[config.mk]
export PLATFORM = ihp-sg13g2
export DESIGN_NAME = change_dispense_ctrl_flat
export DESIGN_NICKNAME = d
export VERILOG_FILES = /design/src/rtl/change_dispense_if.sv /design/src/rtl/change_dispense_ctrl.sv /design/src/flat_wrapper.sv
export SDC_FILE = /design/constraint.sdc
export NUM_CORES = 1
export LEC_CHECK = 0
export BUFFER_PORTS_ARGS = -buffer_cell sg13g2_buf_2
export CAP_MARGIN = 20
export CORE_MARGIN = 20
export CORE_UTILIZATION = 64
export CTS_CLUSTER_DIAMETER = 100
export CTS_CLUSTER_SIZE = 8
export DETAILED_ROUTE_END_ITERATION = 10
export PLACE_DENSITY = 0.89
export RECOVER_POWER = 50
export SLEW_MARGIN = 20
export SYNTH_ARGS = -nofsm -noshare
export SYNTH_HDL_FRONTEND = slang
export SYNTH_SLANG_ARGS = --single-unit
[constraint.sdc]
create_clock -name clk -period 2.37 [get_ports clk]
set_clock_uncertainty 0.1 [all_clocks]
set_input_delay 0.474 -clock clk [delete_from_list [all_inputs] [get_ports clk]]
set_output_delay 0.474 -clock clk [all_outputs]
set_load 0.05 [all_outputs]
[src/rtl/change_dispense_if.sv]
// Change-dispense handshake bundle: vending-FSM request, coin-eject mechanism
// handshake, refill strobe and status back to the host.
interface change_dispense_if;
  logic       change_req;
  logic [7:0] change_amt;
  logic       eject_ack;
  logic       refill;
  logic [1:0] refill_sel;
  logic [1:0] eject_coin;
  logic       change_busy;
  logic       change_done;
  logic [7:0] shortfall;
  logic       jam;
  logic [2:0] low_coin;

  modport master (
    output change_req, change_amt, eject_ack, refill, refill_sel,
    input  eject_coin, change_busy, change_done, shortfall, jam, low_coin
  );

  modport slave (
    input  change_req, change_amt, eject_ack, refill, refill_sel,
    output eject_coin, change_busy, change_done, shortfall, jam, low_coin
  );
endinterface

[src/rtl/change_dispense_ctrl.sv]
// Greedy change payout from three coin tubes (5/10/20) with per-coin ack
// handshake, ack-timeout jam detection, tube inventory and refill.
module change_dispense_ctrl #(
  parameter int unsigned TUBE_DEPTH  = 15,
  parameter int unsigned INIT_FILL   = 10,
  parameter int unsigned LOW_THRESH  = 2,
  parameter int unsigned ACK_TIMEOUT = 15
) (
  input  logic              clk,
  input  logic              reset,
  change_dispense_if.slave  bus
);

  localparam int unsigned CW = $clog2(TUBE_DEPTH + 1);
  localparam int unsigned TW = $clog2(ACK_TIMEOUT + 1);
  localparam int unsigned NT = 3;

  typedef enum logic [1:0] {S_IDLE, S_SELECT, S_EJECT, S_FINISH} state_t;

  state_t                r_state;
  state_t                w_state_nxt;
  logic [NT-1:0][CW-1:0] r_cnt;
  logic [NT-1:0][CW-1:0] w_cnt_nxt;
  logic [7:0]            r_remaining;
  logic [7:0]            w_remaining_nxt;
  logic [TW-1:0]         r_tmo;
  logic [TW-1:0]         w_tmo_nxt;
  logic [1:0]            r_coin;
  logic [1:0]            w_coin_nxt;
  logic                  r_busy;
  logic                  r_done;
  logic                  r_jam;
  logic                  w_jam_nxt;
  logic [7:0]            r_shortfall;
  logic [7:0]            w_shortfall_nxt;
  logic [1:0]            w_pick;
  logic                  w_ack_take;
  logic                  w_timeout;

  // Coin code to currency value; code = tube index + 1
  function automatic logic [7:0] coin_val(input logic [1:0] code);
    logic [7:0] v;
    case (code)
      2'b01:   v = 8'd5;
      2'b10:   v = 8'd10;
      2'b11:   v = 8'd20;
      default: v = 8'd0;
    endcase
    return v;
  endfunction

  // Largest coin that fits the remainder and whose tube is not empty
  always_comb begin
    w_pick = 2'b00;
    if (r_remaining >= 8'd20 && r_cnt[2] != '0)
      w_pick = 2'b11;
    else if (r_remaining >= 8'd10 && r_cnt[1] != '0)
      w_pick = 2'b10;
    else if (r_remaining >= 8'd5 && r_cnt[0] != '0)
      w_pick = 2'b01;
  end

  assign w_ack_take = (r_state == S_EJECT) && bus.eject_ack;
  assign w_timeout  = (r_state == S_EJECT) && !bus.eject_ack &&
                      (r_tmo == TW'(ACK_TIMEOUT - 1));

  always_ff @(posedge clk or negedge reset) begin
    if (!reset) r_state <= S_IDLE;
    else        r_state <= w_state_nxt;
  end

  always_comb begin
    w_state_nxt = r_state;
    case (r_state)
      S_IDLE:   if (bus.change_req) w_state_nxt = S_SELECT;
      S_SELECT: w_state_nxt = (w_pick != 2'b00) ? S_EJECT : S_FINISH;
      S_EJECT: begin
        if (w_ack_take)     w_state_nxt = S_SELECT;
        else if (w_timeout) w_state_nxt = S_FINISH;
      end
      S_FINISH: w_state_nxt = S_IDLE;
      default:  w_state_nxt = S_IDLE;
    endcase
  end

  // Next values for the payout datapath and registered outputs
  always_comb begin
    w_remaining_nxt = r_remaining;
    w_tmo_nxt       = r_tmo;
    w_coin_nxt      = r_coin;
    w_jam_nxt       = r_jam;
    w_shortfall_nxt = r_shortfall;
    case (r_state)
      S_IDLE: begin
        if (bus.change_req) begin
          w_remaining_nxt = bus.change_amt;
          w_jam_nxt       = 1'b0;
          w_shortfall_nxt = 8'd0;
          w_tmo_nxt       = '0;
          w_coin_nxt      = 2'b00;
        end
      end
      S_SELECT: begin
        w_tmo_nxt = '0;
        if (w_pick != 2'b00) w_coin_nxt      = w_pick;
        else                 w_shortfall_nxt = r_remaining;
      end
      S_EJECT: begin
        if (w_ack_take) begin
          w_remaining_nxt = r_remaining - coin_val(r_coin);
          w_tmo_nxt       = '0;
          w_coin_nxt      = 2'b00;
        end else if (w_timeout) begin
          w_jam_nxt       = 1'b1;
          w_shortfall_nxt = r_remaining;
          w_tmo_nxt       = '0;
          w_coin_nxt      = 2'b00;
        end else begin
          w_tmo_nxt = r_tmo + TW'(1);
        end
      end
      default: ;
    endcase
  end

  // Tube inventory: a same-edge refill and ejection of one tube cancel out
  always_comb begin
    w_cnt_nxt = r_cnt;
    for (int i = 0; i < int'(NT); i++) begin
      logic inc;
      logic dec;
      inc = bus.refill && (bus.refill_sel == 2'(i + 1));
      dec = w_ack_take && (r_coin == 2'(i + 1));
      if (inc && !dec) begin
        if (r_cnt[i] != CW'(TUBE_DEPTH)) w_cnt_nxt[i] = r_cnt[i] + CW'(1);
      end else if (dec && !inc) begin
        w_cnt_nxt[i] = r_cnt[i] - CW'(1);
      end
    end
  end

  always_ff @(posedge clk or negedge reset) begin
    if (!reset) begin
      for (int i = 0; i < int'(NT); i++) r_cnt[i] <= CW'(INIT_FILL);
      r_remaining <= 8'd0;
      r_tmo       <= '0;
      r_coin      <= 2'b00;
      r_busy      <= 1'b0;
      r_done      <= 1'b0;
      r_jam       <= 1'b0;
      r_shortfall <= 8'd0;
    end else begin
      r_cnt       <= w_cnt_nxt;
      r_remaining <= w_remaining_nxt;
      r_tmo       <= w_tmo_nxt;
      r_coin      <= w_coin_nxt;
      r_busy      <= (w_state_nxt != S_IDLE);
      r_done      <= (w_state_nxt == S_FINISH);
      r_jam       <= w_jam_nxt;
      r_shortfall <= w_shortfall_nxt;
    end
  end

  assign bus.eject_coin  = r_coin;
  assign bus.change_busy = r_busy;
  assign bus.change_done = r_done;
  assign bus.shortfall   = r_shortfall;
  assign bus.jam         = r_jam;

  // Low-coin flags follow the count registers directly
  always_comb begin
    for (int i = 0; i < int'(NT); i++)
      bus.low_coin[i] = (r_cnt[i] <= CW'(LOW_THRESH));
  end

endmodule

[src/flat_wrapper.sv]
// flat-port wrapper written by rule: the top's interface ports become plain ports
module change_dispense_ctrl_flat 
#(
  parameter int unsigned TUBE_DEPTH  = 15,
  parameter int unsigned INIT_FILL   = 10,
  parameter int unsigned LOW_THRESH  = 2,
  parameter int unsigned ACK_TIMEOUT = 15
)
  (clk, reset, bus_change_req, bus_change_amt, bus_eject_ack, bus_refill, bus_refill_sel, bus_eject_coin, bus_change_busy, bus_change_done, bus_shortfall, bus_jam, bus_low_coin);
  change_dispense_if bus_i ();
  input  logic clk;
  input  logic reset;
  input wire logic [$bits(bus_i.change_req)-1:0] bus_change_req;
  input wire logic [$bits(bus_i.change_amt)-1:0] bus_change_amt;
  input wire logic [$bits(bus_i.eject_ack)-1:0] bus_eject_ack;
  input wire logic [$bits(bus_i.refill)-1:0] bus_refill;
  input wire logic [$bits(bus_i.refill_sel)-1:0] bus_refill_sel;
  output wire logic [$bits(bus_i.eject_coin)-1:0] bus_eject_coin;
  output wire logic [$bits(bus_i.change_busy)-1:0] bus_change_busy;
  output wire logic [$bits(bus_i.change_done)-1:0] bus_change_done;
  output wire logic [$bits(bus_i.shortfall)-1:0] bus_shortfall;
  output wire logic [$bits(bus_i.jam)-1:0] bus_jam;
  output wire logic [$bits(bus_i.low_coin)-1:0] bus_low_coin;
  assign bus_i.change_req = bus_change_req;
  assign bus_i.change_amt = bus_change_amt;
  assign bus_i.eject_ack = bus_eject_ack;
  assign bus_i.refill = bus_refill;
  assign bus_i.refill_sel = bus_refill_sel;
  assign bus_eject_coin = bus_i.eject_coin;
  assign bus_change_busy = bus_i.change_busy;
  assign bus_change_done = bus_i.change_done;
  assign bus_shortfall = bus_i.shortfall;
  assign bus_jam = bus_i.jam;
  assign bus_low_coin = bus_i.low_coin;
  change_dispense_ctrl #(.TUBE_DEPTH(TUBE_DEPTH), .INIT_FILL(INIT_FILL), .LOW_THRESH(LOW_THRESH), .ACK_TIMEOUT(ACK_TIMEOUT)) u_core (.clk(clk), .reset(reset), .bus(bus_i));
endmodule
==> results.yml, run 1 <==
run_status:
  status: "complete, no violations"
timing:
  slew_viol_final: 0
  max_freq_mhz: 580
  tightest_slew_ps: 420
  finalSetupTns_ps: 0
  setup-violations-final: 0
  slew_headroom_pct: 83.2
  drv_fanout: 0
  holdWs_ps: 226
  finalHoldViolCount: 0
  fin_crit_sh_pct: 72.8
  fin_crit_ps: 1730
  rsz0062_at_grt: "false"
place:
  routabilityCongestion: 0.487
  port-buffer-count: 30
  hpwlAfterDp_um: 7650
  post-place-cells: 393
power_and_ir_drop:
  p_seq_share_pct: 50.9
  netSwitchingFraction_pct: 37.2
  p_clk_share_pct: 10.4
  intPower_w: 0.00174
  power_density_nw_per_um2: 512
  p_sw_w: 0.00103
  peakVddDrop_mv: 5.95
  power_frac_comb_pct: 38.7
  p_leak_nw: 146
clocking:
  cts_tree: "built"
  numCtsBuffers: 9
  h-tree-depth: 3
  clockBufferDepth: 2
  postCtsSetupBuffers: 0
  cts.sinks: 39
  path_clk_slew_ps: 40
  ctsHoldBuffers: 0
  cts-root-buf: "buf_4"
  cts_resized: 0
  clk_latency_ps: 230
die:
  dieArea_sq_um: 16500
  core_area_sq_um: 7340
  core.rowCount: 22
  initial_utilization_pct: 68.3
  die_y_um: 129
  pin_count: 31
  die_x_um: 129
  tapCellCount: 0
global_route:
  overflow: 0
  antenna_found_initial: 0
  grt_use_total_pct: 8.49
  metal2_usage_pct: 21.7
  use_metal3_pct: 12.9
  grt_pass1_vias: 2638
  top_usage_layer: "Metal2"
  metal4_usage_pct: 0.347
  grt_pass1_wl_um: 15900
  grt_start_max_net_pins: 9
synth:
  syn_area_sq_um: 5020
  ys_seq_area_share_pct: 38.1
  synthCells: 358
  ys_ff_latch: 39
  syn_avg_cell_area_sq_um: 14.0
  syn_nets: 373
  ys_warn_count: 1
  synth_ff_type: "dfrbpq_1"
  yosysUniqueCellTypes: 34
layout:
  final_layout_size_suffix_gt1_share_pct: 9.93
  nFillCells: 351
  n_antenna_cell: 0
  area_delta_synth_final_pct: 7.96
  final_nets: 419
  finalNonFillerCells: 403
detailed_routing:
  wl_per_cell_um: 24.5
  drt_iter0_drc: 235
  postRouteAntennaNets: 0
  first_pass_iters: 4
  route.detailed.vias_per_inst: 7.01
  vias: 2825
  route.detailed.drc: 0
  wl_um: 9890
worst_hold_path:
  min_path_type: "flip-flop to flip-flop"
  hold_path_depth: 2
  min_from: "u_core.bus.eject_coin[1]"
  whs_endpoint: "u_core.bus.eject_coin[1]"
run:
  maxCapViolations: 0
setup_path:
  critPathArrivalTime_ps: 1730
  endpoint_kind: "flip-flop"
  reg2reg_to: "u_core.bus.shortfall[5]"
  crit_required_ps: 2380
  r2r_start: "u_core.r_remaining[5]"
  critPathKind: "flip-flop to flip-flop"
  path_cells: "nor4_2 -> nand3_1 -> a21o_1 -> a221oi_1 -> or3_1"
  start_kind: "flip-flop"
  cpMaxStageDelayCell: "nor4_2"
  reg2reg_depth: 5
  cp_max_fo: 8
  regToRegSetupSlack_ps: 640
  slowest_delay_ps: 300
## placed cells by master (no fill, tap or decap), types with 3 or more instances in the layout
cell	count
inv_1	29
and2_1	6
nor2b_1	11
nand3b_1	6
a21oi_1	32
mux2_1	5
a221oi_1	20
nor2_1	27
a22oi_1	7
xor2_1	3
o21ai_1	32
a21o_1	11
nor3_1	9
nand2_1	22
buf_2	22
or2_1	4
buf_4	9
dfrbpq_1	39
and3_1	7
nand3_1	22
buf_1	32
nand2b_1	15
nand4_1	9
or3_1	9
## cell families (layout without fill, tap and decap cells)
group	after synthesis	in the layout	synth area share, %
xor+xnor	5	5	1.45
compound gates	103	103	21.9
simple gates	159	159	30.3
flops	39	39	38.1
buf+inv	47	92	6.40
mux	5	5	1.81
## power by group through the flow
stage / Combinational, W / Clock, W / Sequential, W
6_report: 0.00107 / 0.000289 / 0.00141
3_5_place_dp: 0.00106 / 0 / 0.00142
5_1_grt: 0.00117 / 0.000319 / 0.00143
3_3_place_gp: 0.00103 / 0 / 0.00141
2_1_floorplan: 0.000721 / 0 / 0.00148
4_1_cts: 0.00107 / 0.000294 / 0.00141
## Yosys cell counts (all sizes together) (2+ instances only)
| master | instances | area (sq um) |
|---|---|---|
| dfrbpq | 39 | 1910 |
| mux2 | 5 | 90.7 |
| nor2 | 29 | 218 |
| a21o | 11 | 140 |
| a221oi | 20 | 290 |
| nor4 | 3 | 54.4 |
| inv | 28 | 152 |
| a21oi | 33 | 305 |
| or2 | 4 | 36.3 |
| nand4 | 9 | 98.0 |
| or4 | 2 | 29.0 |
| xnor2 | 2 | 29.0 |
| nand2b | 16 | 151 |
| a22oi | 7 | 75.9 |
| or3 | 9 | 114 |
| o21ai | 32 | 290 |
| nand2 | 22 | 160 |
| nand3 | 22 | 200 |
| and2 | 6 | 54.4 |
| nor3 | 11 | 114 |
| nand3b | 6 | 76.2 |
| and3 | 7 | 88.9 |
| nor2b | 12 | 112 |
| xor2 | 3 | 43.5 |
| buf | 19 | 169 |
## registers in the layout (all words and copies together), names as in the netlist
name and flops:
u_core.bus.jam 1, u_core.r_remaining 8, u_core.r_state 2, u_core.r_tmo 4
u_core.bus.shortfall 8, u_core.r_cnt 12, u_core.bus.eject_coin 2, u_core.bus.change_busy 1
u_core.bus.change_done 1
## how the worst max path moves through the flow
stage                          startpoint                       to  slack, ps  cells after the start
CTS                 u_core.r_remaining[5]  u_core.bus.shortfall[5]        680                      5
detailed placement          bus_eject_ack          u_core.r_cnt[2]        670                      6
global placement            bus_eject_ack          u_core.r_cnt[2]        700                      6
global route        u_core.r_remaining[5]  u_core.bus.shortfall[5]        540                      5
finish              u_core.r_remaining[5]  u_core.bus.shortfall[5]        640                      5
floorplan                   bus_eject_ack          u_core.r_cnt[2]        950                      5
## layer usage
metal	part of all wire, %	routed length, um
Metal5	0	0
Metal4	6.1	603
Metal3	43	4250
Metal2	51	5030
## worst max-delay path, delay by kind of cell, from the launching register on
kind,cells,cell delay [ps]
simple gates,3,740
compound gates,2,510
flops,1,250
## final cells by class
cell class              instances  area, sq um  area share, %
clock buffers                   9          131           2.41
flip-flops and latches         39         1910           35.3
inverters                      28          152           2.81
repair buffers                 54          432           7.97
clock inverters                 1         5.44          0.101
multi-input cells             272         2790           51.4
## stage by stage
stage                     utilization [%]  power, W  instance area (sq um)  setup slack (ps)
after CTS                            74.0   0.00277                   5430               684
after floorplan                         -   0.00220                   5020               946
final                                73.7   0.00277                   5420               645
after global routing                 73.7   0.00292                   5420               540
after global placement               72.1   0.00244                   5300               704
after detailed placement             72.1   0.00248                   5300               666
(Power assumes the default switching activity.)
==> run 2, diff against run 1 <==
--- a/config.mk
+++ b/config.mk
@@ -8,11 +8,11 @@
 export BUFFER_PORTS_ARGS = -buffer_cell sg13g2_buf_2
 export CAP_MARGIN = 20
 export CORE_MARGIN = 20
-export CORE_UTILIZATION = 64
+export CORE_UTILIZATION = 54
 export CTS_CLUSTER_DIAMETER = 100
 export CTS_CLUSTER_SIZE = 8
 export DETAILED_ROUTE_END_ITERATION = 10
-export PLACE_DENSITY = 0.89
+export PLACE_DENSITY = 0.8
 export RECOVER_POWER = 50
 export SLEW_MARGIN = 20
 export SYNTH_ARGS = -nofsm -noshare
==> constraint.sdc (replaced) <==
create_clock -name clk -period 1.4 [get_ports clk]
set_clock_uncertainty 0.1 [all_clocks]
set_input_delay 0.28 -clock clk [delete_from_list [all_inputs] [get_ports clk]]
set_output_delay 0.28 -clock clk [all_outputs]
set_load 0.05 [all_outputs]
==> run 2 against run 1 <==
Die area increased by 13%. Register-to-register slack got worse by 610 ps. First-iteration DRC count shrank 17%. Flip-flop and latch count unchanged.
==> results.yml, run 2 (same netlist as run 1, synthesis figures left out) <==
die:
  core_area_sq_um: 8710
  dieArea_sq_um: 18600
  die_x_um: 136
  initial_utilization_pct: 57.6
  die_y_um: 136
  tapCellCount: 0
  core.rowCount: 24
  pin_count: 31
clocking:
  h-tree-depth: 3
  clockBufferDepth: 2
  cts.sinks: 39
  cts-root-buf: "buf_4"
  clk_latency_ps: 230
  numCtsBuffers: 9
  ctsHoldBuffers: 0
  cts_tree: "built"
  path_clk_slew_ps: 40
setup_path:
  endpoint_kind: "flip-flop"
  start_kind: "flip-flop"
  critPathArrivalTime_ps: 1380
  r2r_start: "u_core.r_remaining[6]"
  regToRegSetupSlack_ps: 40
  crit_required_ps: 1410
  cp_max_fo: 8
  reg2reg_depth: 8
  critPathKind: "flip-flop to flip-flop"
  reg2reg_to: "u_core.bus.shortfall[1]"
layout:
  layout_commonest_cell: "buf_1"
  top_register: "u_core.r_cnt"
  final_layout_size_suffix_gt1_share_pct: 13.5
  final_cell_area_sq_um: 5660
  layout_common_cells: "buf_1 (45), dfrbpq_1 (37), o21ai_1 (32), a21oi_1 (32), buf_2 (32)"
  area_delta_synth_final_pct: 12.8
  final_nets: 445
  n_antenna_cell: 0
  final_core_util_pct: 65.0
  largest_register_ffs: 12
worst_hold_path:
  hold_path_depth: 3
  min_from: "bus_change_amt[5]"
  whs_endpoint: "u_core.r_remaining[5]"
  min_path_type: "primary input to flip-flop"
timing:
  slew_headroom_pct: 88.3
  drv_fanout: 0
  tightest_slew_ps: 293
  fin_crit_sh_pct: 97.4
  setup-violations-final: 0
  max_freq_mhz: 733
  finalHoldViolCount: 0
  fin_crit_ps: 1360
  slew_viol_final: 0
power_and_ir_drop:
  power_density_nw_per_um2: 860
  peakVddDrop_mv: 9.86
  p_leak_nw: 217
run_status:
  status: "complete, no violations"
detailed_routing:
  vias: 2905
  route.detailed.drc: 0
  wl_um: 10600
  first_pass_iters: 4
  route.detailed.vias_per_inst: 6.77
  postRouteAntennaNets: 0
  wl_per_cell_um: 24.8
  drt_iter0_drc: 194
global_route:
  grt_use_total_pct: 8.01
  grt_pass1_vias: 2776
  grt_start_max_net_pins: 9
  overflow: 0
  antenna_found_initial: 0
  grt_pass1_wl_um: 16700
place:
  routabilityCongestion: 0.503
  hpwlAfterDp_um: 8160
  port-buffer-count: 30
  dpl_cell_area_sq_um: 5490
run:
  maxCapViolations: 0
==> run 2: cell count changes in the layout (fill, tap and decap cells not counted), sizes merged <==
cell	previous run	this run
buf	63	89
==> run 2: stage by stage <==
step	TNS (ps)	total power, W	setup WS [ps]	hold WS, ps	instances
6_report	0	0.00487	35.7	188	429
5_1_grt	-32.5	0.00515	-22.7	179	429
4_1_cts	0	0.00483	21.5	172	426
3_5_place_dp	-54.4	0.00432	-54.4	197	416
3_3_place_gp	0	0.00424	17.8	202	416
2_1_floorplan	0	0.00372	68.5	201	358
==> run 2: worst max-delay path: stages, from the launching register on <==
cell and delay, ps:
dfrbpq_1 200, nor4_2 170, buf_2 120, buf_1 80, and2_1 90, o21ai_1 90, buf_2 140, a21oi_1 120
or3_1 120
==> run 2: layout make-up <==
type	count	area, sq um
inverters	28	152
flip-flops and latches	39	1910
repair buffers	80	660
clock buffers	9	131
clock inverters	1	5.44
multi-input cells	272	2790
fillers	453	3050
==> run 2: layer usage <==
metal	routed length, um	global-route usage [%]
Metal4	608	0.155
Metal3	4540	12.1
Metal2	5500	20.8
Metal5	0	0
==> run 2: power by group <==
| group | total, W | internal, W | switching, W |
|---|---|---|---|
| Combinational | 0.00199 | 0.000746 | 0.00125 |
| Clock | 0.000505 | 0.000238 | 0.000267 |
| Sequential | 0.00237 | 0.00207 | 0.000298 |
==> run 2: worst max path at each step <==
stage	start	endpoint	cells after the start
after detailed placement	bus_eject_ack	u_core.r_cnt[2]	7
after floorplan	u_core.bus.eject_coin[1]	u_core.r_cnt[10]	6
after global placement	bus_eject_ack	u_core.r_cnt[2]	7
final	u_core.r_remaining[6]	u_core.bus.shortfall[1]	8
after CTS	u_core.r_remaining[5]	u_core.bus.shortfall[0]	7
after global routing	u_core.r_state[0]	u_core.bus.shortfall[1]	7
==> run 2: what timing repair did <==
item,4_1_cts,5_1_grt
endpoints found under the setup margin,0,11
gates resized for setup,0,10
setup buffers,0,3
==> run 3, diff against run 2 <==
--- a/config.mk
+++ b/config.mk
@@ -14,6 +14,7 @@
 export DETAILED_ROUTE_END_ITERATION = 10
 export PLACE_DENSITY = 0.8
 export RECOVER_POWER = 50
+export SETUP_SLACK_MARGIN = 0.05
 export SLEW_MARGIN = 20
 export SYNTH_ARGS = -nofsm -noshare
 export SYNTH_HDL_FRONTEND = slang
==> run 3 against run 2 <==
Count of clock-buffer cells in the layout did not move. Sequential power hardly changed. Cell area up 1.8%. Setup slack better by 21 ps. Non-clock buffer count rose by 8. Final cell count rose by 1.9%. Register-to-register slack better by 20 ps. Critical path depth shrank 1. Via count up 0.90%. Sequential share of layout area down 0.42 points. Critical endpoint is now u_core.bus.shortfall[0]. Largest cell class unchanged. Largest power group unchanged.
==> results.yml, run 3 (same netlist as run 1, synthesis figures left out) <==
run_status:
  status: "complete, no violations"
clocking:
  h-tree-depth: 3
  numCtsBuffers: 9
  path_clk_slew_ps: 40
  cts_tree: "built"
  ctsHoldBuffers: 0
  clockBufferDepth: 2
  cts-root-buf: "buf_4"
  clk_latency_ps: 230
  cts.sinks: 39
detailed_routing:
  vias: 2931
  postRouteAntennaNets: 0
  first_pass_iters: 4
  wl_um: 10700
  route.detailed.drc: 0
  wl_per_cell_um: 24.4
  route.detailed.vias_per_inst: 6.71
  drt_iter0_drc: 233
timing:
  fin_crit_ps: 1340
  rsz0062_at_grt: "true"
  slew_headroom_pct: 88.3
  finalHoldViolCount: 0
  finalSetupTns_ps: 0
  holdWs_ps: 187
  fin_crit_sh_pct: 95.9
  tightest_slew_ps: 292
  drv_fanout: 0
  setup-violations-final: 0
  setup_ws_ps: 56.8
  slew_viol_final: 0
  max_freq_mhz: 745
die:
  core_area_sq_um: 8710
  die_x_um: 136
  initial_utilization_pct: 57.6
  tapCellCount: 0
  core.rowCount: 24
  pin_count: 31
  dieArea_sq_um: 18600
  die_y_um: 136
setup_path:
  path_cells: "nor4_2 -> buf_1 -> a221oi_1 -> o21ai_1 -> buf_4 -> a221oi_1 -> or3_1"
  path_buf_inv: 2
  critPathArrivalTime_ps: 1360
  cp_max_fo: 8
  crit_required_ps: 1410
  path_delay_family: "simple AND/OR/NAND/NOR gates"
  slowest_delay_ps: 220
  endpoint_kind: "flip-flop"
  cpMaxStageDelayCell: "nor4_2"
  cp_common_cell: "a221oi_1"
  start_kind: "flip-flop"
  critPathKind: "flip-flop to flip-flop"
place:
  hpwlAfterDp_um: 8160
  routabilityCongestion: 0.503
  dpl_cell_area_sq_um: 5490
  post-place-ws_ps: -54.4
  port-buffer-count: 30
layout:
  final_cell_area_sq_um: 5760
  final_layout_size_suffix_gt1_share_pct: 15.8
  nFillCells: 439
  top_register: "u_core.r_cnt"
  n_antenna_cell: 0
  area_delta_synth_final_pct: 14.8
  largest_register_ffs: 12
  layout_commonest_cell: "buf_1"
  final_nets: 453
  layout_common_cells: "buf_1 (51), o21ai_1 (32), a21oi_1 (32), buf_2 (32), dfrbpq_1 (31)"
power_and_ir_drop:
  power_density_nw_per_um2: 850
  peakVddDrop_mv: 9.98
  total_power_w: 0.00489
  p_leak_nw: 214
worst_hold_path:
  min_path_type: "primary input to flip-flop"
run:
  maxCapViolations: 0
global_route:
  grt_pass1_vias: 2764
  grt_pass1_wl_um: 16700
  overflow: 0
  grt_start_max_net_pins: 9
  antenna_found_initial: 0
  grt_use_total_pct: 8.02
==> run 3: changes by cell type in the layout (fill, tap and decap cells not counted), sizes merged <==
cell	change
buf	+8
==> run 3: layout make-up <==
type / instances / area, sq um / area share, %
Clock buffer: 9 / 131 / 2.27
Clock inverter: 1 / 5.44 / 0.0945
Inverter: 28 / 152 / 2.65
Multi-Input combinational cell: 272 / 2810 / 48.7
Sequential cell: 39 / 1930 / 33.4
Timing Repair Buffer: 88 / 742 / 12.9
==> run 3: power breakdown <==
| group | switching (W) | internal [W] |
|---|---|---|
| Sequential | 0.000303 | 0.00208 |
| Clock | 0.000266 | 0.000238 |
| Combinational | 0.00124 | 0.000762 |
| Total | 0.00181 | 0.00308 |
==> run 3: routing by layer <==
layer	track usage [%]	routed length, um
Metal2	21.0	5540
Metal3	12.1	4550
Metal4	0	542
Metal5	0	40
==> run 3: worst paths after layout <==
check	from	end	slack (ps)	cells past startpoint
worst min-delay path	bus_change_amt[5]	u_core.r_remaining[5]	190	3
worst max register to register	u_core.r_remaining[7]	u_core.bus.shortfall[0]	60	7
worst min register to register	u_core.bus.jam	u_core.bus.jam	210	2
worst max-delay path	u_core.r_remaining[7]	u_core.bus.shortfall[0]	60	7
max in group asynchronous	reset	u_core.bus.shortfall[3]	410	3
min in group asynchronous	reset	u_core.r_remaining[0]	220	1
==> run 3: metrics by stage <==
step / cells / utilization, %
after floorplan: 358 / -
after global placement: 416 / 63.0
after detailed placement: 416 / 63.0
after CTS: 427 / 64.8
after global routing: 437 / 66.1
final: 437 / 66.1
==> run 3: repair_timing <==
action	4_1_cts	5_1_grt
endpoints found under the hold margin	0	0
setup buffers	1	10
gates resized for setup	6	17
endpoints found under the setup margin	9	18
pin swaps	2	9
==> run 3: tightest hold or removal path, delay by kind of cell <==
family / cells / cell delay, ps
AND/OR/NAND/NOR: 2 / 120
buffers and inverters: 1 / 60
